This design was run with modified .lib files in place of the original ASAP7 PDK's. Gate delays, capacitances and power were changed (see the excerpt below), so these are not the results of the original ASAP7. The PDK's .lef, .gds and wire RC files are unchanged.

[src/rtl/uart_pkg.sv]
// uart_pkg: shared UART definitions (receiver states, data size, default oversampling)
package uart_pkg;
    localparam int DATA_SIZE      = 8;
    localparam int OVERSAMPLE_DEF = 16;
    typedef enum logic [1:0] {
        IDLE  = 2'd0,
        START = 2'd1,
        DATA  = 2'd2,
        STOP  = 2'd3
    } rx_state_t;
endpackage

[src/rtl/uart_fifo.sv]
// uart_fifo: pointer/array show-ahead FIFO, 2^PTR_W entries with one left unused to tell full from empty
module uart_fifo
    import uart_pkg::*;
#(
    parameter int PTR_W = 5,
    parameter int W     = DATA_SIZE
) (
    input  logic         clk_i,
    input  logic         rst_i,
    input  logic         push_i,
    input  logic [W-1:0] din_i,
    input  logic         pop_i,
    output logic [W-1:0] dout_o,
    output logic         full_o,
    output logic         empty_o
);
    logic [W-1:0]     queue [2**PTR_W];
    logic [PTR_W-1:0] write_ptr, read_ptr;
    logic             do_push, do_pop;
    assign empty_o = read_ptr == write_ptr;
    assign full_o  = PTR_W'(write_ptr + 1'b1) == read_ptr;
    assign dout_o  = queue[read_ptr];
    assign do_push = push_i & ~full_o;
    assign do_pop  = pop_i & ~empty_o;
    always_ff @(posedge clk_i or posedge rst_i) begin
        if (rst_i) begin
            write_ptr <= '0;
            read_ptr  <= '0;
        end else begin
            if (do_push) write_ptr <= write_ptr + 1'b1;
            if (do_pop)  read_ptr  <= read_ptr + 1'b1;
        end
    end
    // storage is deliberately left out of reset
    always_ff @(posedge clk_i) begin
        if (do_push) queue[write_ptr] <= din_i;
    end
endmodule

[src/rtl/uart_rx.sv]
// uart_rx: 8N1 UART receiver sampling on an oversampled tick, bytes queued in a show-ahead FIFO
module uart_rx
    import uart_pkg::*;
#(
    parameter int OVERSAMPLE = OVERSAMPLE_DEF,
    parameter int PTR_W      = 5
) (
    input  logic                 clk_i,
    input  logic                 rst_i,
    input  logic                 uart_sample_pulse_i,
    input  logic                 rx_i,
    input  logic                 re_i,
    output logic [DATA_SIZE-1:0] data_o,
    output logic                 full_o,
    output logic                 empty_o,
    output logic                 frame_err_o,
    output logic                 overrun_o
);
    localparam int CNT_W = $clog2(OVERSAMPLE);
    localparam logic [CNT_W-1:0] MID = CNT_W'(OVERSAMPLE / 2 - 1);
    logic [1:0]           sync;
    logic                 rx_s;
    rx_state_t            state, state_n;
    logic [CNT_W-1:0]     cnt, cnt_n;
    logic [2:0]           bit_idx, idx_n;
    logic [DATA_SIZE-1:0] sh, sh_n;
    logic                 push, ferr, ovr;
    assign rx_s = sync[1];
    always_ff @(posedge clk_i or posedge rst_i) begin
        if (rst_i) begin
            sync        <= 2'b11;
            state       <= IDLE;
            cnt         <= '0;
            bit_idx     <= '0;
            sh          <= '0;
            frame_err_o <= 1'b0;
            overrun_o   <= 1'b0;
        end else begin
            sync        <= {sync[0], rx_i};
            state       <= state_n;
            cnt         <= cnt_n;
            bit_idx     <= idx_n;
            sh          <= sh_n;
            frame_err_o <= ferr;
            overrun_o   <= ovr;
        end
    end
    always_comb begin
        state_n = state;
        cnt_n   = cnt;
        idx_n   = bit_idx;
        sh_n    = sh;
        push    = 1'b0;
        ferr    = 1'b0;
        ovr     = 1'b0;
        if (uart_sample_pulse_i) begin
            case (state)
                IDLE: begin
                    cnt_n   = '0;
                    state_n = rx_s ? IDLE : START;
                end
                START: begin
                    cnt_n = cnt + 1'b1;
                    if (cnt == MID) begin
                        cnt_n   = '0;
                        idx_n   = '0;
                        state_n = rx_s ? IDLE : DATA;
                    end
                end
                DATA: begin
                    cnt_n = cnt + 1'b1;
                    if (&cnt) begin
                        sh_n    = {rx_s, sh[DATA_SIZE-1:1]};
                        idx_n   = bit_idx + 1'b1;
                        state_n = bit_idx == 3'd7 ? STOP : DATA;
                    end
                end
                STOP: begin
                    cnt_n = cnt + 1'b1;
                    // leave at mid stop bit so a back-to-back start edge is not missed
                    if (&cnt) begin
                        state_n = IDLE;
                        push    = rx_s & ~full_o;
                        ovr     = rx_s & full_o;
                        ferr    = ~rx_s;
                    end
                end
                default: state_n = IDLE;
            endcase
        end
    end
    uart_fifo #(.PTR_W(PTR_W), .W(DATA_SIZE)) u_fifo (
        .clk_i   (clk_i),
        .rst_i   (rst_i),
        .push_i  (push),
        .din_i   (sh),
        .pop_i   (re_i),
        .dout_o  (data_o),
        .full_o  (full_o),
        .empty_o (empty_o)
    );
endmodule
[config.mk]
export PLATFORM = asap7
export DESIGN_NAME = uart_rx
export DESIGN_NICKNAME = d
export VERILOG_FILES = /design/src/rtl/uart_pkg.sv /design/src/rtl/uart_fifo.sv /design/src/rtl/uart_rx.sv
export SDC_FILE = /design/constraint.sdc
export NUM_CORES = 1
export LEC_CHECK = 0
export ABC_CLOCK_PERIOD_IN_PS = 555
export BC_NLDM_LIB_FILES = /design/modified/asap7sc7p5t_AO_RVT_FF_nldm_211120.lib /design/modified/asap7sc7p5t_INVBUF_RVT_FF_nldm_220122.lib /design/modified/asap7sc7p5t_OA_RVT_FF_nldm_211120.lib /design/modified/asap7sc7p5t_SIMPLE_RVT_FF_nldm_211120.lib /design/modified/asap7sc7p5t_SEQ_RVT_FF_nldm_220123.lib
export BUFFER_PORTS_ARGS = -buffer_cell BUFx2_ASAP7_75t_R
export CAP_MARGIN = 0
export CORE_MARGIN = 1.2
export CORE_UTILIZATION = 50
export CORNER = BC
export CTS_BUF_LIST = BUFx16f_ASAP7_75t_R
export CTS_CLUSTER_SIZE = 10
export DETAILED_ROUTE_END_ITERATION = 8
export GPL_TIMING_DRIVEN = 0
export PLACE_DENSITY = 0.68
export SLEW_MARGIN = 20
export SYNTH_ARGS = -nofsm -noshare
export SYNTH_HDL_FRONTEND = slang
export SYNTH_HIERARCHICAL = 1
export SYNTH_MINIMUM_KEEP_SIZE = 0
export SYNTH_SLANG_ARGS = --single-unit
[constraint.sdc]
# times in ps, capacitances in fF
create_clock -name clk_i -period 555 [get_ports clk_i]
set_clock_uncertainty 15 [all_clocks]
set_input_delay 55.5 -clock clk_i [delete_from_list [all_inputs] [get_ports clk_i]]
set_output_delay 55.5 -clock clk_i [all_outputs]
set_load 1 [all_outputs]
[asap7_excerpts/config.mk]
# From asap7/config.mk (excerpt)
# A value set with ?= is a default, which the design's own settings replace.
export DONT_USE_CELLS          = *x1p*_ASAP7* *xp*_ASAP7*
export DONT_USE_CELLS          += SDF* ICG*
export IO_PLACER_H             ?= M4
export IO_PLACER_V             ?= M5
export MIN_ROUTING_LAYER       ?= M2
export MIN_CLK_ROUTING_LAYER   ?= M4
export MAX_ROUTING_LAYER       ?= M7
[asap7_excerpts/tech.lef]
# From asap7/lef/asap7_tech_1x_201209.lef (excerpt)
LAYER M1
  TYPE ROUTING ;
  DIRECTION VERTICAL ;
  PITCH 0.036 ;
  WIDTH 0.018 ;
END M1
LAYER M2
  TYPE ROUTING ;
  DIRECTION HORIZONTAL ;
  WIDTH 0.018 ;
  PITCH 0.045 0.036 ;
END M2
LAYER M3
  TYPE ROUTING ;
  DIRECTION VERTICAL ;
  PITCH 0.036 ;
  WIDTH 0.018 ;
END M3
LAYER M4
  TYPE ROUTING ;
  DIRECTION HORIZONTAL ;
  PITCH 0.048 ;
  WIDTH 0.024 ;
END M4
LAYER M5
  TYPE ROUTING ;
  DIRECTION VERTICAL ;
  PITCH 0.048 ;
  WIDTH 0.024 ;
END M5
LAYER M6
  TYPE ROUTING ;
  DIRECTION HORIZONTAL ;
  PITCH 0.064 ;
  WIDTH 0.032 ;
END M6
LAYER M7
  TYPE ROUTING ;
  DIRECTION VERTICAL ;
  PITCH 0.064 ;
  WIDTH 0.032 ;
  TYPE ROUTING ;
  DIRECTION VERTICAL ;
END M7
# From asap7/lef/asap7sc7p5t_28_R_1x_220121a.lef (excerpt)
SITE asap7sc7p5t
  CLASS CORE ;
  SIZE 0.054 BY 0.270 ;
END asap7sc7p5t
[asap7_excerpts/setRC.tcl]
# From asap7/setRC.tcl (excerpt)
# kohm/um and fF/um, for estimates until the routed wires are extracted.
set_layer_rc -layer M2 -resistance 4.62311E-02 -capacitance 1.84542E-01
set_layer_rc -layer M3 -resistance 3.63251E-02 -capacitance 1.53955E-01
set_layer_rc -layer M4 -resistance 2.03083E-02 -capacitance 1.89434E-01
set_layer_rc -layer M5 -resistance 1.93005E-02 -capacitance 1.71593E-01
set_layer_rc -layer M6 -resistance 1.18619E-02 -capacitance 1.76146E-01
set_layer_rc -layer M7 -resistance 1.25311E-02 -capacitance 1.47030E-01
set_wire_rc -signal -resistance 3.23151E-02 -capacitance 1.73323E-01
set_wire_rc -clock -resistance 5.13971E-02 -capacitance 1.44549E-01
[asap7_excerpts/modified/cells.lib]
/* modified .lib: these are not the original PDK's values */
/* Excerpt of the modified library that the flow read. It holds, for a selection of cell families,
   the type with the most total area after synthesis of run 1. Some cells of the worst setup path
   after layout of run 1 are included. Some of that path's arcs have their delay table, with only
   the index points near the path's slews and loads. Where several tables fit an arc's edges, the
   slowest sets its delay; tables that set no delay on this path are left out. The other tables are
   samples, cut to their first index points. All files have the units and conditions of the first.
   Everything else is left out. */
/* /design/modified/asap7sc7p5t_AO_RVT_FF_nldm_211120.lib (modified) */
library (asap7sc7p5t_AO_RVT_FF_nldm_211120) {
  delay_model : table_lookup;
  capacitive_load_unit (1,ff);
  leakage_power_unit : "1pW";
  time_unit : "1ps";
  voltage_unit : "1V";
  input_threshold_pct_fall : 50;
  input_threshold_pct_rise : 50;
  nom_voltage : 0.77;
  output_threshold_pct_fall : 50;
  output_threshold_pct_rise : 50;
  slew_lower_threshold_pct_fall : 10;
  slew_lower_threshold_pct_rise : 10;
  slew_upper_threshold_pct_fall : 90;
  slew_upper_threshold_pct_rise : 90;
  lu_table_template (delay_template_7x7_x1) {
    variable_1 : input_net_transition;
    variable_2 : total_output_net_capacitance;
  }
  cell (AO31x2_ASAP7_75t_R) {
    area : 0.23328;
    leakage_power () {
      value : 161.576;
    }
    pin (Y) {
      direction : output;
      function : "(A1 * A2 * A3) + (B)";
      timing () {
        related_pin : "A1";
        timing_sense : positive_unate;
        timing_type : combinational;
        cell_rise (delay_template_7x7_x1) {
          index_1 ("5, 10");
          index_2 ("1.44, 2.88, 5.76");
          values ( \
            "10.2942, 12.0046, 14.9416", \
            "11.2301, 12.9408, 15.8355" \
          );
        }
      }
    }
    pin (A1) {
      direction : input;
      capacitance : 1.5334;
      rise_capacitance : 1.5131;
      fall_capacitance : 1.5334;
    }
    pin (A2) {
      direction : input;
      capacitance : 1.43551;
      rise_capacitance : 1.43551;
      fall_capacitance : 1.43348;
    }
    pin (A3) {
      direction : input;
      capacitance : 1.42302;
      rise_capacitance : 1.42302;
      fall_capacitance : 1.42108;
    }
    pin (B) {
      direction : input;
      capacitance : 1.235;
      rise_capacitance : 1.235;
      fall_capacitance : 1.23416;
    }
  }
}
/* /design/modified/asap7sc7p5t_INVBUF_RVT_FF_nldm_220122.lib (modified) */
library (asap7sc7p5t_INVBUF_RVT_FF_nldm_211120) {
  lu_table_template (delay_template_7x7_x1) {
    variable_1 : input_net_transition;
    variable_2 : total_output_net_capacitance;
  }
  cell (BUFx12f_ASAP7_75t_R) {
    area : 0.26244;
    leakage_power () {
      value : 657.544;
    }
    pin (Y) {
      direction : output;
      function : "A";
    }
    pin (A) {
      direction : input;
      capacitance : 2.21149;
      rise_capacitance : 2.21149;
      fall_capacitance : 2.20737;
    }
  }
  cell (BUFx3_ASAP7_75t_R) {
    area : 0.08748;
    pin (Y) {
      direction : output;
      function : "A";
      timing () {
        related_pin : "A";
        timing_sense : positive_unate;
        timing_type : combinational;
        cell_rise (delay_template_7x7_x1) {
          index_1 ("5, 10, 20, 40");
          index_2 ("5.76, 11.52");
          values ( \
            "9.53941, 12.6751", \
            "10.422, 13.5532", \
            "12.0327, 15.1385", \
            "14.1957, 17.356" \
          );
        }
      }
    }
    pin (A) {
      direction : input;
      capacitance : 0.589486;
      rise_capacitance : 0.589361;
      fall_capacitance : 0.589486;
    }
  }
  cell (INVx1_ASAP7_75t_R) {
    area : 0.04374;
    leakage_power () {
      value : 47.6197;
    }
    pin (Y) {
      direction : output;
      function : "!A";
      timing () {
        related_pin : "A";
        timing_sense : negative_unate;
        timing_type : combinational;
        cell_fall (delay_template_7x7_x1) {
          index_1 ("5, 10, 20");
          index_2 ("5.76, 11.52, 23.04");
          values ( \
            "11.9714, 21.6847, 41.077", \
            "13.1215, 22.8167, 42.206", \
            "15.5119, 25.1378, 44.5561" \
          );
        }
      }
    }
    pin (A) {
      direction : input;
      capacitance : 0.683716;
      rise_capacitance : 0.683678;
      fall_capacitance : 0.683716;
    }
  }
}
/* /design/modified/asap7sc7p5t_OA_RVT_FF_nldm_211120.lib (modified) */
library (asap7sc7p5t_OA_RVT_FF_nldm_211120) {
  lu_table_template (delay_template_7x7_x1) {
    variable_1 : input_net_transition;
    variable_2 : total_output_net_capacitance;
  }
  power_lut_template (power_template_7x7_x1) {
    variable_1 : input_transition_time;
    variable_2 : total_output_net_capacitance;
  }
  cell (OA21x2_ASAP7_75t_R) {
    area : 0.10206;
    leakage_power () {
      value : 120.761;
    }
    pin (Y) {
      direction : output;
      function : "(A1 * B) + (A2 * B)";
      timing () {
        related_pin : "B";
        timing_sense : positive_unate;
        timing_type : combinational;
        when : "(A1 * !A2)";
        cell_rise (delay_template_7x7_x1) {
          index_1 ("5, 10");
          index_2 ("1.44, 2.88");
          values ( \
            "12.9765, 15.0172", \
            "13.711, 15.7504" \
          );
        }
      }
      internal_power () {
        related_pin : "B";
        when : "(!A1 * A2)";
        rise_power (power_template_7x7_x1) {
          index_1 ("5, 10, 20");
          index_2 ("1.44, 2.88, 5.76");
          values ( \
            "0.276375, 0.289165, 0.303418", \
            "0.268865, 0.280806, 0.295816", \
            "0.262811, 0.271356, 0.27662" \
          );
        }
      }
    }
    pin (A1) {
      direction : input;
      capacitance : 0.562705;
      rise_capacitance : 0.555209;
      fall_capacitance : 0.562705;
    }
    pin (A2) {
      direction : input;
      capacitance : 0.590126;
      rise_capacitance : 0.590126;
      fall_capacitance : 0.590063;
    }
    pin (B) {
      direction : input;
      capacitance : 0.579052;
      rise_capacitance : 0.579052;
      fall_capacitance : 0.572619;
    }
  }
}
/* /design/modified/asap7sc7p5t_SIMPLE_RVT_FF_nldm_211120.lib (modified) */
library (asap7sc7p5t_SIMPLE_RVT_FF_nldm_250407) {
  lu_table_template (delay_template_7x7) {
    variable_1 : input_net_transition;
    variable_2 : total_output_net_capacitance;
  }
  power_lut_template (power_template_7x7) {
    variable_1 : input_transition_time;
    variable_2 : total_output_net_capacitance;
  }
  cell (AND2x2_ASAP7_75t_R) {
    area : 0.08748;
    cell_leakage_power : 201.971;
    leakage_power () {
      value : 201.971;
    }
    pin (Y) {
      direction : output;
      function : "(A * B)";
    }
    pin (A) {
      direction : input;
      capacitance : 0.582493;
      rise_capacitance : 0.582493;
      fall_capacitance : 0.570863;
    }
    pin (B) {
      direction : input;
      capacitance : 0.594321;
      rise_capacitance : 0.593423;
      fall_capacitance : 0.594321;
    }
  }
  cell (AND3x1_ASAP7_75t_R) {
    area : 0.08748;
    pin (Y) {
      direction : output;
      function : "(A * B * C)";
      timing () {
        related_pin : "C";
        timing_sense : positive_unate;
        timing_type : combinational;
        cell_fall (delay_template_7x7) {
          index_1 ("5, 10, 20, 40");
          index_2 ("0.72, 1.44, 2.88");
          values ( \
            "6.28183, 7.35631, 9.29814", \
            "7.20649, 8.27954, 10.2254", \
            "8.78603, 9.87684, 11.8401", \
            "11.005, 12.1353, 14.1313" \
          );
        }
      }
    }
    pin (A) {
      direction : input;
      capacitance : 0.672922;
      rise_capacitance : 0.671995;
      fall_capacitance : 0.672922;
    }
    pin (B) {
      direction : input;
      capacitance : 0.63082;
      rise_capacitance : 0.63082;
      fall_capacitance : 0.619314;
    }
    pin (C) {
      direction : input;
      capacitance : 0.66478;
      rise_capacitance : 0.66478;
      fall_capacitance : 0.652482;
    }
  }
  cell (NAND2x1_ASAP7_75t_R) {
    area : 0.08748;
    cell_leakage_power : 163.571;
    leakage_power () {
      value : 163.571;
    }
    pin (Y) {
      direction : output;
      function : "(!A) + (!B)";
      internal_power () {
        related_pin : "B";
        rise_power (power_template_7x7) {
          index_1 ("5, 10, 20");
          index_2 ("0.72, 1.44, 2.88");
          values ( \
            "0.225323, 0.246351, 0.265591", \
            "0.205508, 0.223752, 0.244972", \
            "0.198503, 0.209417, 0.224059" \
          );
        }
      }
    }
    pin (A) {
      direction : input;
      capacitance : 1.24083;
      rise_capacitance : 1.24083;
      fall_capacitance : 1.20211;
    }
    pin (B) {
      direction : input;
      capacitance : 1.24263;
      rise_capacitance : 1.24078;
      fall_capacitance : 1.24263;
    }
  }
  cell (NAND2x2_ASAP7_75t_R) {
    area : 0.1458;
    pin (Y) {
      direction : output;
      function : "(!A) + (!B)";
      timing () {
        related_pin : "B";
        timing_sense : negative_unate;
        timing_type : combinational;
        cell_rise (delay_template_7x7) {
          index_1 ("5, 10");
          index_2 ("1.44, 2.88, 5.76");
          values ( \
            "5.89857, 7.85152, 11.5628", \
            "7.36836, 9.33897, 13.0679" \
          );
        }
      }
    }
    pin (A) {
      direction : input;
      capacitance : 2.41395;
      rise_capacitance : 2.41395;
      fall_capacitance : 2.34162;
    }
    pin (B) {
      direction : input;
      capacitance : 2.55502;
      rise_capacitance : 2.55064;
      fall_capacitance : 2.55502;
    }
  }
  cell (NOR2x1_ASAP7_75t_R) {
    area : 0.08748;
    cell_leakage_power : 54.13;
    leakage_power () {
      value : 54.13;
    }
    pin (Y) {
      direction : output;
      function : "(!A * !B)";
      timing () {
        related_pin : "A";
        timing_sense : negative_unate;
        timing_type : combinational;
        cell_rise (delay_template_7x7) {
          index_1 ("5, 10");
          index_2 ("0.72, 1.44, 2.88");
          values ( \
            "5.4229, 6.93272, 9.88574", \
            "6.39697, 7.95498, 10.9228" \
          );
        }
      }
    }
    pin (A) {
      direction : input;
      capacitance : 0.904235;
      rise_capacitance : 0.873783;
      fall_capacitance : 0.904235;
    }
    pin (B) {
      direction : input;
      capacitance : 0.916478;
      rise_capacitance : 0.916478;
      fall_capacitance : 0.914851;
    }
  }
  cell (OR4x1_ASAP7_75t_R) {
    area : 0.10206;
    cell_leakage_power : 152.287;
    leakage_power () {
      value : 152.287;
    }
    pin (Y) {
      direction : output;
      function : "(A) + (B) + (C) + (D)";
    }
    pin (A) {
      direction : input;
      capacitance : 0.722623;
      rise_capacitance : 0.722623;
      fall_capacitance : 0.720918;
    }
    pin (B) {
      direction : input;
      capacitance : 0.67501;
      rise_capacitance : 0.662358;
      fall_capacitance : 0.67501;
    }
    pin (C) {
      direction : input;
      capacitance : 0.673567;
      rise_capacitance : 0.659633;
      fall_capacitance : 0.673567;
    }
    pin (D) {
      direction : input;
      capacitance : 0.693487;
      rise_capacitance : 0.678337;
      fall_capacitance : 0.693487;
    }
  }
  cell (OR5x1_ASAP7_75t_R) {
    area : 0.11664;
    pin (Y) {
      direction : output;
      function : "(A) + (B) + (C) + (D) + (E)";
      timing () {
        related_pin : "C";
        timing_sense : positive_unate;
        timing_type : combinational;
        cell_fall (delay_template_7x7) {
          index_1 ("10, 20, 40");
          index_2 ("0.72, 1.44, 2.88");
          values ( \
            "16.5669, 18.2832, 21.0651", \
            "17.536, 19.2508, 22.0314", \
            "19.2999, 21.044, 23.8446" \
          );
        }
      }
    }
    pin (A) {
      direction : input;
      capacitance : 0.624074;
      rise_capacitance : 0.624074;
      fall_capacitance : 0.62198;
    }
    pin (B) {
      direction : input;
      capacitance : 0.574726;
      rise_capacitance : 0.562192;
      fall_capacitance : 0.574726;
    }
    pin (C) {
      direction : input;
      capacitance : 0.572521;
      rise_capacitance : 0.55938;
      fall_capacitance : 0.572521;
    }
    pin (D) {
      direction : input;
      capacitance : 0.572968;
      rise_capacitance : 0.558806;
      fall_capacitance : 0.572968;
    }
    pin (E) {
      direction : input;
      capacitance : 0.617814;
      rise_capacitance : 0.602749;
      fall_capacitance : 0.617814;
    }
  }
  cell (TIEHIx1_ASAP7_75t_R) {
    area : 0.04374;
    cell_leakage_power : 1.6951;
    leakage_power () {
      value : 1.6951;
    }
    pin (H) {
      direction : output;
      function : "1";
    }
  }
  cell (XNOR2x2_ASAP7_75t_R) {
    area : 0.16038;
    cell_leakage_power : 192.956;
    leakage_power () {
      value : 192.956;
    }
    pin (Y) {
      direction : output;
      function : "(A * B) + (!A * !B)";
      timing () {
        related_pin : "A";
        timing_sense : negative_unate;
        timing_type : combinational;
        when : "!B";
        cell_fall (delay_template_7x7) {
          index_1 ("5, 10, 20, 40");
          index_2 ("1.44, 2.88");
          values ( \
            "14.3915, 15.9126", \
            "15.2488, 16.7691", \
            "16.6577, 18.1713", \
            "18.57, 20.0838" \
          );
        }
      }
    }
    pin (A) {
      direction : input;
      capacitance : 1.29869;
      rise_capacitance : 1.291;
      fall_capacitance : 1.29869;
    }
    pin (B) {
      direction : input;
      capacitance : 1.21721;
      rise_capacitance : 1.21721;
      fall_capacitance : 1.10186;
    }
  }
}
/* /design/modified/asap7sc7p5t_SEQ_RVT_FF_nldm_220123.lib (modified) */
library (asap7sc7p5t_SEQ_RVT_FF_nldm_220123) {
  lu_table_template (delay_template_7x7) {
    variable_1 : input_net_transition;
    variable_2 : total_output_net_capacitance;
  }
  power_lut_template (passive_power_template_7x1) {
    variable_1 : input_transition_time;
  }
  cell (DFFASRHQNx1_ASAP7_75t_R) {
    area : 0.37908;
    pin (QN) {
      direction : output;
      function : "IQN";
      timing () {
        related_pin : "CLK";
        timing_sense : non_unate;
        timing_type : rising_edge;
        cell_rise (delay_template_7x7) {
          index_1 ("5, 10, 20");
          index_2 ("1.44, 2.88");
          values ( \
            "30.7616, 35.1921", \
            "31.9208, 36.3534", \
            "33.979, 38.4112" \
          );
        }
      }
    }
    pin (CLK) {
      direction : input;
      capacitance : 0.548436;
      rise_capacitance : 0.548436;
      fall_capacitance : 0.548224;
    }
    pin (D) {
      direction : input;
      capacitance : 0.679538;
      rise_capacitance : 0.679538;
      fall_capacitance : 0.676357;
    }
    pin (RESETN) {
      direction : input;
      capacitance : 0.875171;
      rise_capacitance : 0.875171;
      fall_capacitance : 0.87233;
    }
    pin (SETN) {
      direction : input;
      capacitance : 1.26926;
      rise_capacitance : 1.2667;
      fall_capacitance : 1.26926;
    }
    ff (IQN,IQNN) {
      clear : "!SETN";
      clocked_on : "CLK";
      next_state : "!D";
      preset : "!RESETN";
    }
  }
  cell (DFFHQNx1_ASAP7_75t_R) {
    area : 0.2916;
    leakage_power () {
      value : 215.498;
    }
    pin (QN) {
      direction : output;
      function : "IQN";
    }
    pin (CLK) {
      direction : input;
      capacitance : 0.568991;
      rise_capacitance : 0.564019;
      fall_capacitance : 0.568991;
      internal_power () {
        when : "(!D * !QN)";
        fall_power (passive_power_template_7x1) {
          index_1 ("5, 10");
          values ( \
            "0.686142, 0.680603" \
          );
        }
      }
    }
    pin (D) {
      direction : input;
      capacitance : 0.677272;
      rise_capacitance : 0.677272;
      fall_capacitance : 0.674989;
    }
    ff (IQN,IQNN) {
      clocked_on : "CLK";
      next_state : "!D";
    }
  }
}
(results with the modified .lib)
# Cells and area after synthesis of run 1, for the excerpt's cell types
[synth_cells_by_type]
columns = ["lib_cell", "n", "area_um2"]
rows = [
  ["DFFHQNx1", 256, 74.650],
  ["OA21x2", 259, 26.434],
  ["NAND2x1", 287, 25.107],
  ["DFFASRHQNx1", 31, 11.751],
  ["NAND2x2", 61, 8.894],
  ["BUFx12f", 33, 8.661],
  ["AO31x2", 30, 6.998],
  ["OR4x1", 46, 4.695],
  ["INVx1", 100, 4.374],
  ["AND2x2", 39, 3.412],
  ["AND3x1", 26, 2.274],
  ["XNOR2x2", 13, 2.085],
  ["NOR2x1", 17, 1.487],
  ["BUFx3", 15, 1.312],
  ["OR5x1", 2, 0.233],
  ["TIEHIx1", 2, 0.087],
  ["types not in the excerpt (26)", 350, 37.194],
  ["total", 1567, 219.648],
]

# Cell delays on the worst setup path of the routed design of run 1
# Extracted parasitics: loads include the wires, and delays are computed at the effective capacitance, not at the whole load.
[layout_launch]
path_type = "register to register"
launch_clk_at_ps = 32.5
[layout_path_arcs]
columns = ["lib_cell", "arc", "edges", "input_wire_delay_ps", "input_slew_ps", "fanout", "load_cap_fF", "arc_delay_ps", "out_arrival_ps"]
rows = [
  ["DFFASRHQNx1", "CLK -> QN", "rise -> rise", 0.0, 5.1, 2, 1.79, 31.8, 64.3],
  ["BUFx3", "A -> Y", "rise -> rise", 0.2, 15.8, 10, 9.01, 12.4, 76.8],
  ["XNOR2x2", "A -> Y", "rise -> fall", 1.9, 14.5, 2, 1.86, 16.3, 95.1],
  ["AND3x1", "C -> Y", "fall -> fall", 0.1, 5.8, 1, 0.62, 6.3, 101.4],
  ["BUFx3", "A -> Y", "fall -> fall", 0.0, 3.1, 9, 12.11, 11.2, 112.6],
  ["OR3x1", "C -> Y", "fall -> fall", 1.1, 15.5, 2, 2.88, 15.0, 128.7],
  ["AND3x1", "C -> Y", "fall -> fall", 0.6, 11.0, 1, 0.84, 7.5, 136.8],
  ["BUFx3", "A -> Y", "fall -> fall", 0.1, 3.7, 8, 8.30, 10.3, 147.2],
  ["OR5x1", "C -> Y", "fall -> fall", 1.4, 11.5, 1, 0.77, 16.8, 165.4],
  ["INVx1", "A -> Y", "fall -> rise", 0.1, 6.2, 1, 1.04, 4.6, 170.1],
  ["BUFx2", "A -> Y", "rise -> rise", 0.2, 6.2, 9, 8.02, 12.3, 182.6],
  ["INVx1", "A -> Y", "rise -> fall", 1.2, 17.5, 6, 6.23, 15.2, 199.0],
  ["OR3x1", "C -> Y", "fall -> fall", 1.1, 26.0, 6, 5.56, 19.6, 219.7],
  ["OR4x1", "D -> Y", "fall -> fall", 0.2, 18.2, 1, 1.70, 16.8, 236.7],
  ["AO31x2", "B -> Y", "fall -> fall", 0.3, 8.5, 7, 11.85, 15.6, 252.5],
  ["BUFx12f", "A -> Y", "fall -> fall", 6.2, 30.6, 10, 10.98, 11.9, 270.6],
  ["NAND2x2", "B -> Y", "fall -> rise", 1.0, 6.9, 1, 0.71, 5.5, 277.1],
  ["OA21x2", "B -> Y", "rise -> rise", 0.1, 10.0, 1, 0.77, 12.7, 289.9],
]
[layout_capture]
arrival_time_ps = 290.0
t_required_ps = 562.1
slack_ps = 272.1

(results with the modified .lib)
==> results of run 1 <==
==> registers in the layout, summed over array words and instances (netlist names) <==
register          cells
bit_idx               3
cnt                   4
frame_err_o           1
overrun_o             1
sh                    8
state                 2
sync                  2
u_fifo/queue        256
u_fifo/read_ptr       5
u_fifo/write_ptr      5
==> power by group <==
| part | leakage, nW | switching [mW] | total, mW | internal [mW] |
|---|---|---|---|---|
| combinational | 207 | 0.860 | 1.57 | 0.707 |
| clock | 15.5 | 0.336 | 1.07 | 0.736 |
| sequential | 50.3 | 0.0342 | 0.834 | 0.800 |
| total | 272 | 1.23 | 3.47 | 2.24 |
==> cell families (layout without fill, tap and decap cells) <==
logic type / Yosys count / in the layout / synth area share (%)
simple gates: 546 / 546 / 24.0
other cells: 2 / 31 / 0.0398
buf+inv: 236 / 298 / 9.68
compound gates: 480 / 480 / 25.8
xor+xnor: 16 / 16 / 1.19
flops: 287 / 287 / 39.3
==> worst reg2reg max path, stage by stage (launching register included) <==
cell and delay, ps:
DFFASRHQNx1 32, BUFx3 13, XNOR2x2 18, AND3x1 6, BUFx3 11, OR3x1 16, AND3x1 8, BUFx3 10
OR5x1 18, INVx1 5, BUFx2 12, INVx1 16, OR3x1 21, OR4x1 17, AO31x2 16, BUFx12f 18
NAND2x2 6, OA21x2 13
==> metrics by stage <==
| step | instances | total power [mW] | util [%] | worst slack (ps) |
|---|---|---|---|---|
| finish | 1812 | 3.47 | 55.0 | 272 |
| global route | 1812 | 3.54 | 55.0 | 265 |
| CTS | 1812 | 3.46 | 55.0 | 277 |
| detailed placement | 1766 | 2.39 | 52.1 | 278 |
| global placement | 1766 | 2.39 | 52.1 | 278 |
| floorplan | 1596 | 2.13 | - | 303 |
==> final cells by class <==
cell class,instances,share of cell area (%)
multi-input cells,1042,46.8
clock inverters,9,0.177
tie cells,31,0.568
plain buffers,135,7.05
flip-flops and latches,287,36.2
well taps,154,1.88
inverters,101,1.86
repair buffers,16,0.488
clock buffers,37,4.97
==> how the worst min path moves through the flow <==
stage,startpoint,to,slack [ps]
after detailed placement,sync[0]$_DFF_PP1_,sync[1]$_DFF_PP1_,9
after global placement,sync[0]$_DFF_PP1_,sync[1]$_DFF_PP1_,8
after global routing,rx_i,sync[0]$_DFF_PP1_,4
final,rx_i,sync[0]$_DFF_PP1_,6
after CTS,rx_i,sync[0]$_DFF_PP1_,3
after floorplan,sync[0]$_DFF_PP1_,sync[1]$_DFF_PP1_,8
==> synthesized netlist by cell type, types with 6 or more instances <==
cell type    count  area (µm²)
NAND2x1        287        25.1
OA21x2         259        26.4
DFFHQNx1       256        74.6
INVx1          100        4.37
OA211x2         97        11.3
BUFx2           79        5.76
NAND2x2         61        8.89
AO21x1          46        4.02
OR4x1           46        4.69
OR2x2           44        3.85
AND2x2          39        3.41
BUFx12f         33        8.66
AOI211x1        32        5.60
DFFASRHQNx1     31        11.8
AO31x2          30        7.00
AND3x1          26        2.27
NOR2x1          17        1.49
BUFx3           15        1.31
XNOR2x2         13        2.08
OR3x1            9       0.787
AND4x1           8       0.816
BUFx6f           6       0.875
==> metal layers <==
layer | routed length (µm) | vias to the layer above
M4 | 522 | 78
M3 | 2400 | 800
M5 | 95 | 0
M6 | 0 | 0
M7 | 0 | -
M1 | - | 5408
M2 | 2070 | 8190
==> results.md, run 1 <==
Drt:
- For this block, the via count after detailed routing is 14,500.
- After detailed routing, the average wire length per cell comes to 2.81 µm.
- The total length of routed wires is approximately 5100 µm.
- In this run, the number of DRC markers left after iteration 0 of detailed routing was 290.
- Once detail routing completed, the nets flagged for antenna violations numbered 0.
- In the routed design, unresolved DRC markers number 0.
- Before antenna repair, the detailed router went through 4 iterations.
- In the routed layout, each cell is associated on average with a via count of roughly 8.0.

Pwr:
- The leakage dissipation is 272 nW.
- IR analysis of the VDD net gives a maximum drop of around 6.6 mV.
- The power density normalized to cell area is 14,500 mW/mm².

Die:
- In this run the core area contains between 70 and 80 standard-cell rows.
- The total area inside the core boundary comes to 434 µm².
- The die is approximately 23 µm wide.
- The overall die height is about 23 µm.
- The die covers around 550 µm².
- The I/O pin count is 17.
- The effective utilization at floorplan is 50.6%.

Clocking:
- The post-CTS setup buffer count is 0.
- The number of gates resized after cts is 0.
- The clock tree root driver cell is BUFx16f.
- The TritonCTS buffer count is 34.
- The later pin in the worst-skew pair is clocked with a latency of approximately 34 ps.
- The clock tree synthesis step divided the H-tree into 2 levels.
- The maximum clock path buffer count is 3.
- The clock tree from TritonCTS is done.
- Counting every sink on the clock net gives roughly 290.
- After clock tree synthesis, the flow added hold-fix buffers numbering 0.
- After clock tree synthesis, the clock-pin slew on the worst setup and hold paths is 5 ps.

Timing:
- Headroom to the max-slew limit came out at between 60% and 70%.
- The final hold violation count is 0.
- Hold timing on the final database bottoms out at a slack of 6.29 ps.
- Setup repair after global routing left no endpoint under its margin.
- The post-layout minimum cycle time is about 280 ps.
- For the pin with the worst max-slew slack, the measured transition is 105 ps.
- The max-slew violation total from the final report is 0.
- The total setup violations reported at the end of the flow is 0.
- Of the available clock period, the critical path in the final layout requires between 50% and 60%.
- Setup total negative slack on the finished layout was measured at 0 ps.
- The highest achievable clock rate is 3540 MHz.

Place:
- The placed cell area is approximately 230 µm².
- The congestion estimate from routability-driven global placement came to ~0.6.
- Port buffering added 16 buffers.
- The HPWL after detailed placement is approximately 3700 µm.

GRT:
- The total overflow left after global routing is 0.
- The M3 demand-to-capacity share in global routing is 22.0%.
- Entering global routing, the biggest net connects 22 pins.
- The global routing M4 resource utilization is 3.14%.
- Global routing used around 11% of the available tracks.
- The M2 track utilization from global routing is 27.7%.
- The global-route wire length before repair is around 7500 µm.
- After global routing, the most crowded layer is M2.
- The number of global-route vias before repair is ~13,000.

Worst setup path:
- Among cell families on the critical path, the largest total delay comes from simple AND/OR/NAND/NOR gates.
- The capturing element of the worst setup path is u_fifo/queue[26][6]$_DFFE_PP_.
- In this run the critical register-to-register path is launched from u_fifo/write_ptr[1]$_DFFE_PP0P_.
- The worst path buffer plus inverter count is 7.
- The signal on the critical path passes through BUFx3 -> XNOR2x2 -> AND3x1 -> BUFx3 -> OR3x1 -> AND3x1 -> BUFx3 -> OR5x1 -> INVx1 -> BUFx2 -> INVx1 -> OR3x1 -> OR4x1 -> AO31x2 -> BUFx12f -> NAND2x2 -> OA21x2.
- The setup check on the worst reg-to-reg path leaves a slack of 272 ps.
- The endpoint identified for the worst register-to-register timing path is u_fifo/queue[26][6]$_DFFE_PP_.
- The critical path's slowest cell is DFFASRHQNx1.
- The instance count on the critical path is 17.
- The required time at the worst-slack endpoint is approximately 560 ps.
- The class of the most critical setup path is flip-flop to flip-flop.
- For the worst flop-to-flop path, the logic depth is 17.
- The delay of the slowest cell on the worst path is 32 ps.
- STA puts the critical path data arrival time at a little under 300 ps.
- The beginning of the critical path is u_fifo/write_ptr[1]$_DFFE_PP0P_.
- The largest driver fanout on the critical path is 10.
- The category of the worst setup path launch point is a flip-flop.
- The type of element capturing the critical path is a flip-flop.
- Among the stages of the critical path, the cell type that occurs most often is BUFx3.

Synth:
- The synthesized area per cell is about 0.14 µm².
- Of the synthesized area, sequential elements account for 39.3%.
- In this run, distinct cell masters in the synthesized netlist total 42.
- The mapped netlist covers ~220 µm².
- The number of register bits inferred by synthesis is roughly 290.
- The dominant synthesized flop cell is DFFHQNx1.
- The warning count from the yosys run is 33.
- The instance count of the mapped netlist is about 1,600.
- The fraction of registers with async set/reset is a little over a tenth.

Job:
- The max-cap check violation count is 0.

Worst hold path:
- The path class of the tightest hold or removal check is input port to flip-flop.
- Along the worst hold path, the cell count comes to 1.

Final layout:
- Summing all multi-input logic gate instances after layout gives 112 µm².
- The post-route cell area is around 240 µm².
- The area added between synthesis and finish is 8.75%.
- In the final design database the tool counted about 1,700 nets.
- The repair_antennas step left the layout with diodes totalling 0.
- In the layout the commonest cells are 287 x NAND2x1, 259 x OA21x2, 256 x DFFHQNx1.
- The share of cells above drive strength 1 is ~45%.
- In the final layout, flip-flops and latches occupy ~86 µm².
- The layout has 2,173 filler cells.
- The most common library cell in the layout ignoring fill and taps is NAND2x1.

Run status:
- The flow ran to the end, and the final reports show no timing, DRC or antenna violations.
No activity file was read; power rests on OpenSTA's default activity.
==> inputs of run 2 (changes only) <==
- ABC_AREA: not set -> 1
- ABC_CLOCK_PERIOD_IN_PS: 555 -> 227
- PLACE_DENSITY: 0.68 -> 0.7
- clock period: 555 -> 227 ps (I/O delays scaled with it)
(results with the modified .lib)
==> results.md, run 2 <==
Drt:
- The routed design has 6160 µm of wire.
- The remaining routing DRC violations is 0.
- After detailed routing, the average wire length per cell comes to between 2 and 3 µm.
- The overall via count from detail_route is 18,400.
- The wire length on M3 is 3060 µm.
- The first-pass iteration count of the detailed router is 4.
- The M4 wire length is approximately 740 µm.
- After detailed routing, the number of vias per cell comes to ~7.5.
- After detailed routing, the wire length on M2 is 2230 µm.
- The first routing iteration left around 340 violations.
- The count of nets left with antenna violations once routing finished came out at 0.

Place:
- The number of instances in the placed design is ~2,400.
- The placer congestion estimate is 0.607.
- The post-detailed-placement half-perimeter wirelength is between 4000 and 5000 µm.
- Buffers placed on the I/O ports in this run total 15.

GRT:
- The first global-routing pass estimated about 9200 µm of wire.
- The number of global-route vias before repair is 16,500.
- Global routing used roughly an eighth of the available tracks across all layers.
- The maximum number of pins on one net before global-route repair is 22.
- For this run the aggregate overflow at the end of global routing stands at 0.

Final layout:
- The area added between synthesis and finish is 8.52%.
- The flip-flop count of the largest register, all copies and words added is roughly 260.
- More flip-flops sit in one register than any other, and that register is u_fifo/queue.
- The antenna diode count is 0.
- Once layout is complete, the cells apart from fillers number approximately 2,400.
- Of the cells placed in the final design, the portion with a size suffix greater than 1 is around 17%.
- The largest registers in the layout are u_fifo/queue: 256 flops, sh: 8 flops.
- The net count of the finished layout is around 2,300.
- Measured on the finished design, the core utilization comes to 55.0%.
- Leaving out fill and tap cells, the most frequent cell in the layout is AND3x1.
- The top cell types in the final layout, fill and taps aside, are 331 x AND3x1, 313 x AOI21x1, 308 x INVx1.

Synth:
- Sorting the synthesized cells by how often they occur yields 331 x AND3x1, 313 x AOI21x1, 301 x INVx1.
- During synthesis, Yosys emitted a total of 33 warnings.
- The synthesized netlist occupies a cell area of approximately 250 µm².
- DFFHQNx1 takes more of the synthesized area than any other cell.
- The fraction of the mapped netlist area in simple logic gates is ~30%.
- Synthesis produced 2,172 cells.
- Each instance of the synthesized netlist takes up on average between 0.1 and 0.15 µm².
- The most repeated cell in the gate-level netlist after synthesis is AND3x1.
- After synthesis, the largest family of logic cells by area is simple AND/OR/NAND/NOR gates.
- The proportion of synthesized chip area in sequential cells is between 30% and 40%.
- In the synthesized netlist the async set-or-reset flop fraction comes to a little over a tenth.
- The synthesized-area fraction occupied by xor and xnor cells is between 1 and 1.5%.
- The number of different library cells used by synthesis comes to 36.
- The top cell type by area accounts for between 20% and 30% of the synthesized area.
- The synthesized-area fraction occupied by adder cells is 0%.
- The area fraction in compound gates after synthesis is between 20% and 30%.
- The dominant synthesized flop cell is DFFHQNx1.
- The number of register bits inferred by synthesis is 287.
- Sorting the synthesized cells by area gives the leading types as DFFHQNx1 30%, AOI21x1 15%, AND3x1 12%.

Job:
- Across the run, the number of max-cap violations was 0.

Worst setup path:
- The worst setup path is launched from a flip-flop.
- For the worst setup path, the data arrival time is 185 ps.
- The largest driver fanout on the critical path is 10.
- The required time at the worst-slack endpoint is about 190 ps.
- The type of element capturing the critical path is an output port.
- The class of the most critical setup path is flip-flop to output port.

Pwr:
- VDD sags by at most 15.6 mV.
- The power density normalized to cell area is between 30,000 and 40,000 mW/mm².
- The leakage dissipation is around 270 nW.

Die:
- The die is approximately 25 µm wide.
- The full die area is roughly 600 µm².
- 17 I/O pins were placed.
- For this configuration, the core starts out at a cell density of roughly half.
- The overall die height is around 25 µm.
- The floorplan has 82 rows.
- The total core area is between 400 and 500 µm².

Clocking:
- The number of clock buffers added by TritonCTS is 34.
- The clock passes through at most 3 buffers.
- The clock tree from TritonCTS is done.
- In this run the number of H-tree levels came out at 2.
- The clock slew seen by the registers of the worst setup and hold paths is 5 ps.
- The CTS sink count is 287.
- The clock tree root driver cell is BUFx16f.
- The clock network latency to the later pin of the worst-skew pair is about 33 ps.

Timing:
- The final setup TNS is 0 ps.
- Timing would allow up to roughly 4500 MHz.
- The worst slew margin relative to its limit is 65.7%.
- The total setup violations reported at the end of the flow is 0.
- The final hold violation count was 0.
- The transition at the pin with the smallest max-transition slack is between 100 and 150 ps.
- The portion of the clock cycle consumed by the worst path in the final layout is 98.2%.
- The smallest hold slack is ~6.3 ps.
- The max-slew violation total from the final report is 0.
- Subtracting the final worst setup slack from the clock period gives 223 ps.

Run status:
- The run finished with clean final reports.

Worst hold path:
- The worst hold-check path type is input port to flip-flop.
==> run 2: cell types whose count changed in the layout (fill, tap and decap cells not counted), sizes merged, moves of 32 or more <==
cell   delta
OR2      -33
OA21    -255
NAND2   -215
AO21    +118
OA211    -97
AND3    +306
OR4      -44
NOR2    +279
BUF      +80
OAI21    +32
AOI21   +313
INV     +206
==> run 2: worst max-delay path, stage by stage, from the launching register on <==
cell         delay (ps)
DFFASRHQNx1          27
BUFx2                11
INVx1                11
BUFx2                16
BUFx3                14
BUFx3                16
AOI21x1               7
OAI21x1               9
AOI21x1               6
AND2x2               11
OR2x2                 9
BUFx2                 7
==> run 2: where the power goes <==
part           leakage [nW]  internal, mW  switching (mW)
clock                  15.5          1.80           0.836
combinational           185          1.51            2.57
sequential             65.5          2.07           0.125
==> run 2: kinds of logic (layout without fill, tap and decap cells) <==
kind of cell / Yosys count / in the layout
DFF: 287 / 287
and+or+nand+nor: 840 / 840
xor gates and xnor gates: 18 / 18
AOI/OAI and AO/OA: 521 / 521
other: 2 / 31
buffers and inverters: 504 / 584
==> run 2: cell type report <==
cell class / instances / area (µm²)
Clock buffer: 37 / 11.9
Timing Repair Buffer: 34 / 2.60
Clock inverter: 9 / 0.423
Sequential cell: 287 / 86.4
Inverter: 307 / 13.6
Tie cell: 31 / 1.36
Tap cell: 164 / 4.78
Buffer: 197 / 16.1
Multi-Input combinational cell: 1379 / 134
Fill cell: 2640 / 222
==> run 2: routing by layer <==
metal	part of all wire, %	vias up	global-route usage, %
M7	0	-	0
M6	0	0	0
M5	2.0	0	1.99
M4	12	111	4.00
M3	50	1138	25.0
M2	36	10100	27.1
M1	-	7056	-
==> run 2: repair_timing <==
action / in CTS / in global routing
resized for setup: 6 / 13
setup buffers: 0 / 4
hold buffers: 15 / 0
setup endpoints to repair: 8 / 136
endpoints found under the hold margin: 19 / 0
pin swaps: 1 / 1
==> run 2: worst paths after layout <==
path	from	end	slack, ps	depth (start not counted)
hold reg to reg	sync[0]$_DFF_PP1_	sync[1]$_DFF_PP1_	8	1
min in group asynchronous	rst_i	u_fifo/write_ptr[0]$_DFFE_PP0P_	9	7
hold / removal	rx_i	sync[0]$_DFF_PP1_	6	6
setup / recovery	u_fifo/read_ptr[0]$_DFFE_PP0P_	data_o[3]	4	11
setup reg to reg	u_fifo/write_ptr[1]$_DFFE_PP0P_	u_fifo/write_ptr[3]$_DFFE_PP0P_	8	14
max in group asynchronous	rst_i	sync[0]$_DFF_PP1_	136	5
==> run 2: through the flow <==
| step | worst slack, ps | area [µm²] | power, mW |
|---|---|---|---|
| 3_5_place_dp | 6.63 | 257 | 6.20 |
| 3_3_place_gp | 7.17 | 257 | 6.19 |
| 2_1_floorplan | 31.0 | 251 | 5.45 |
| 6_report | 4.16 | 271 | 8.92 |
| 5_1_grt | -0.476 | 271 | 9.11 |
| 4_1_cts | 0.393 | 271 | 8.86 |
==> inputs of run 3 (changes only) <==
- GPL_TIMING_DRIVEN: 0 -> 1
(results with the modified .lib)
==> results.md, run 3 (synthesis results as in run 2) <==
Run status:
- The run finished with clean final reports.

Worst setup path:
- The class of the most critical setup path is flip-flop to output port.
- The arrival time at the worst endpoint is 187 ps.
- The required time at the worst-slack endpoint is 189 ps.
- STA classifies the critical path endpoint as an output port.
- The category of the worst setup path launch point is a flip-flop.
- Along the worst path, the maximum fanout reaches 23.

GRT:
- The total routing usage reported by global routing is about 10%.
- Global routing finished with a remaining overflow of 0.
- The global routing M4 resource utilization is 1.78%.
- In the global route stage, M2 resource usage came out at approximately a quarter.
- The number of global-route vias before repair is ~15,000.
- The maximum number of pins on one net before global-route repair is between 40 and 50.
- The global-route wire length before repair is 7930 µm.
- Global routing consumed, on the M3 layer, 20.4% of the routing resources.
- The global routing stage identified its most utilized layer as M2.

Pwr:
- The maximum VDD drop is approximately 12 mV.
- The power density normalized to cell area is 32,700 mW/mm².
- The design draws 8.61 mW.
- In this run the static leakage power is roughly 260 nW.

Clocking:
- The clock reaches the later pin of the worst-skew pair after 33 ps.
- The TritonCTS buffer count is 34.
- The clock tree synthesis step divided the H-tree into 2 levels.
- The longest clock path from root to sink contains 3 buffers.
- The clock slew seen by the registers of the worst setup and hold paths is approximately 5.1 ps.
- The CTS sink count is 287.
- In this run the clock root is driven by a BUFx16f.
- TritonCTS built the clock tree.

Job:
- The tool flagged a number of max-cap violations equal to 0.

Timing:
- In this run the tightest slew margin relative to its limit is between 60% and 70%.
- Setup total negative slack on the finished layout was measured at 0 ps.
- Based on the critical path, the design can be clocked at up to roughly 4500 MHz.
- Setup repair after global routing left no endpoint under its margin.
- The worst path setup slack after routing is approximately 2.4 ps.
- The final hold violation count is 0.
- The total setup violations reported at the end of the flow is 0.
- The transition at the pin with the smallest max-transition slack is between 100 and 150 ps.
- On the final layout, the worst hold slack is roughly 6.4 ps.
- The portion of the clock cycle consumed by the worst path in the final layout is 99.0%.
- The post-layout minimum cycle time is ~220 ps.
- The max-slew violation total from the final report is 0.

Worst hold path:
- The worst hold-check path type is input port to flip-flop.

Die:
- The die is around 25 µm tall.
- The die boundary width is roughly 25 µm.
- The full die area is slightly above 600 µm².
- Row generation in the floorplan step produced 82 rows.
- In this run the standard cell core region covers between 400 and 500 µm².
- Pin placement for this block handled 17 I/O pins.
- The effective utilization at floorplan is around half.

Drt:
- The overall via count from detail_route is approximately 17,000.
- The initial detailed-routing violation count is 333.
- In the routed design, unresolved DRC markers number 0.
- After detailed routing, the number of vias per cell comes to between 7 and 8.
- The pre-antenna-repair detailed-routing pass consisted of 4 iterations.
- The antenna violation net count after detailed routing is 0.
- Dividing the detail-routed wire length by the instance count gives 2.17 µm.
- For this block, the routed nets add up to 5040 µm of wire.

Place:
- The post-detailed-placement half-perimeter wirelength is around 3400 µm.
- The placer congestion estimate is about 0.55.
- The total of buffers placed on input and output ports is 16.
- Prior to clock tree synthesis, the placed netlist has a worst setup slack of between 15 and 20 ps.

Final layout:
- The share of cells above drive strength 1 is about 13%.
- The register name with the most flops is u_fifo/queue.
- The register with the most flip-flops in the layout has about 260 of them.
- The area added between synthesis and finish is 5.36%.
- After the last flow step, the layout net total stands at 2,158.
- In the final layout, the registers with the most flip-flops are u_fifo/queue: 256 flops, sh: 8 flops.
- Leaving out fill and tap cells, the most frequent cells in the layout are 331 x AND3x1, 313 x AOI21x1, 306 x INVx1.
- The library cell used most frequently in the layout, excluding fill and tap cells, is AND3x1.
- The antenna diode count is 0.
- The final core area utilization is 53.4%.
[run 3: changes by cell type in the layout (fill, tap and decap cells not counted), sizes merged]
cell / before / now
INV: 316 / 315
BUF: 268 / 150
[run 3: stage by stage]
stage          cells  area [µm²]
6_report        2326         264
2_1_floorplan   2201         251
4_1_cts         2325         263
3_3_place_gp    2264         250
5_1_grt         2326         264
3_5_place_dp    2264         250
[run 3: worst max-delay path, stage by stage, from the launching register on]
cell and delay, ps:
DFFASRHQNx1 35, BUFx3 11, BUFx6f 9, BUFx6f 11, NAND2x1 18, AO21x1 11
AND3x1 12, OAI21x1 6, AND2x2 7, OR2x2 8, BUFx2 7
[run 3: area by class of cell]
cell class,instances,area [µm²]
tie cells,31,1.36
multi-input cells,1379,134
well taps,164,4.78
flip-flops and latches,287,86.4
clock buffers,37,11.9
inverters,307,13.6
repair buffers,113,10.9
fillers,2532,230
clock inverters,8,0.379
[run 3: path summary, 6_finish.rpt]
check / startpoint / end / slack (ps) / cells past startpoint
setup / recovery: u_fifo/read_ptr[0]$_DFFE_PP0P_ / data_o[3] / 2 / 10
hold / removal: rx_i / sync[0]$_DFF_PP1_ / 6 / 6
setup reg to reg: u_fifo/write_ptr[1]$_DFFE_PP0P_ / u_fifo/queue[19][7]$_DFFE_PP_ / 5 / 13
hold reg to reg: sync[0]$_DFF_PP1_ / sync[1]$_DFF_PP1_ / 8 / 1
max in group asynchronous: rst_i / sync[0]$_DFF_PP1_ / 158 / 7
min in group asynchronous: rst_i / u_fifo/read_ptr[1]$_DFFE_PP0P_ / 8 / 6
[run 3: power by group]
part	switching [mW]	leakage, nW	total (mW)	internal (mW)
clock	0.834	15.4	2.63	1.80
combinational	2.35	177	3.76	1.41
sequential	0.138	65.5	2.21	2.07
total	3.32	258	8.61	5.28
[run 3: what timing repair did]
| item | CTS | global route |
|---|---|---|
| hold buffers | 14 | 0 |
| hold endpoints to repair | 40 | 0 |
| resized for setup | 0 | 4 |
| setup buffers | 2 | 1 |
| setup endpoints to repair | 7 | 8 |
[run 3: layer usage]
metal	part of all wire, %	routed length, µm
M7	0	0
M6	0	0
M5	1.7	88
M4	9.2	462
M3	50	2510
M2	39	1980
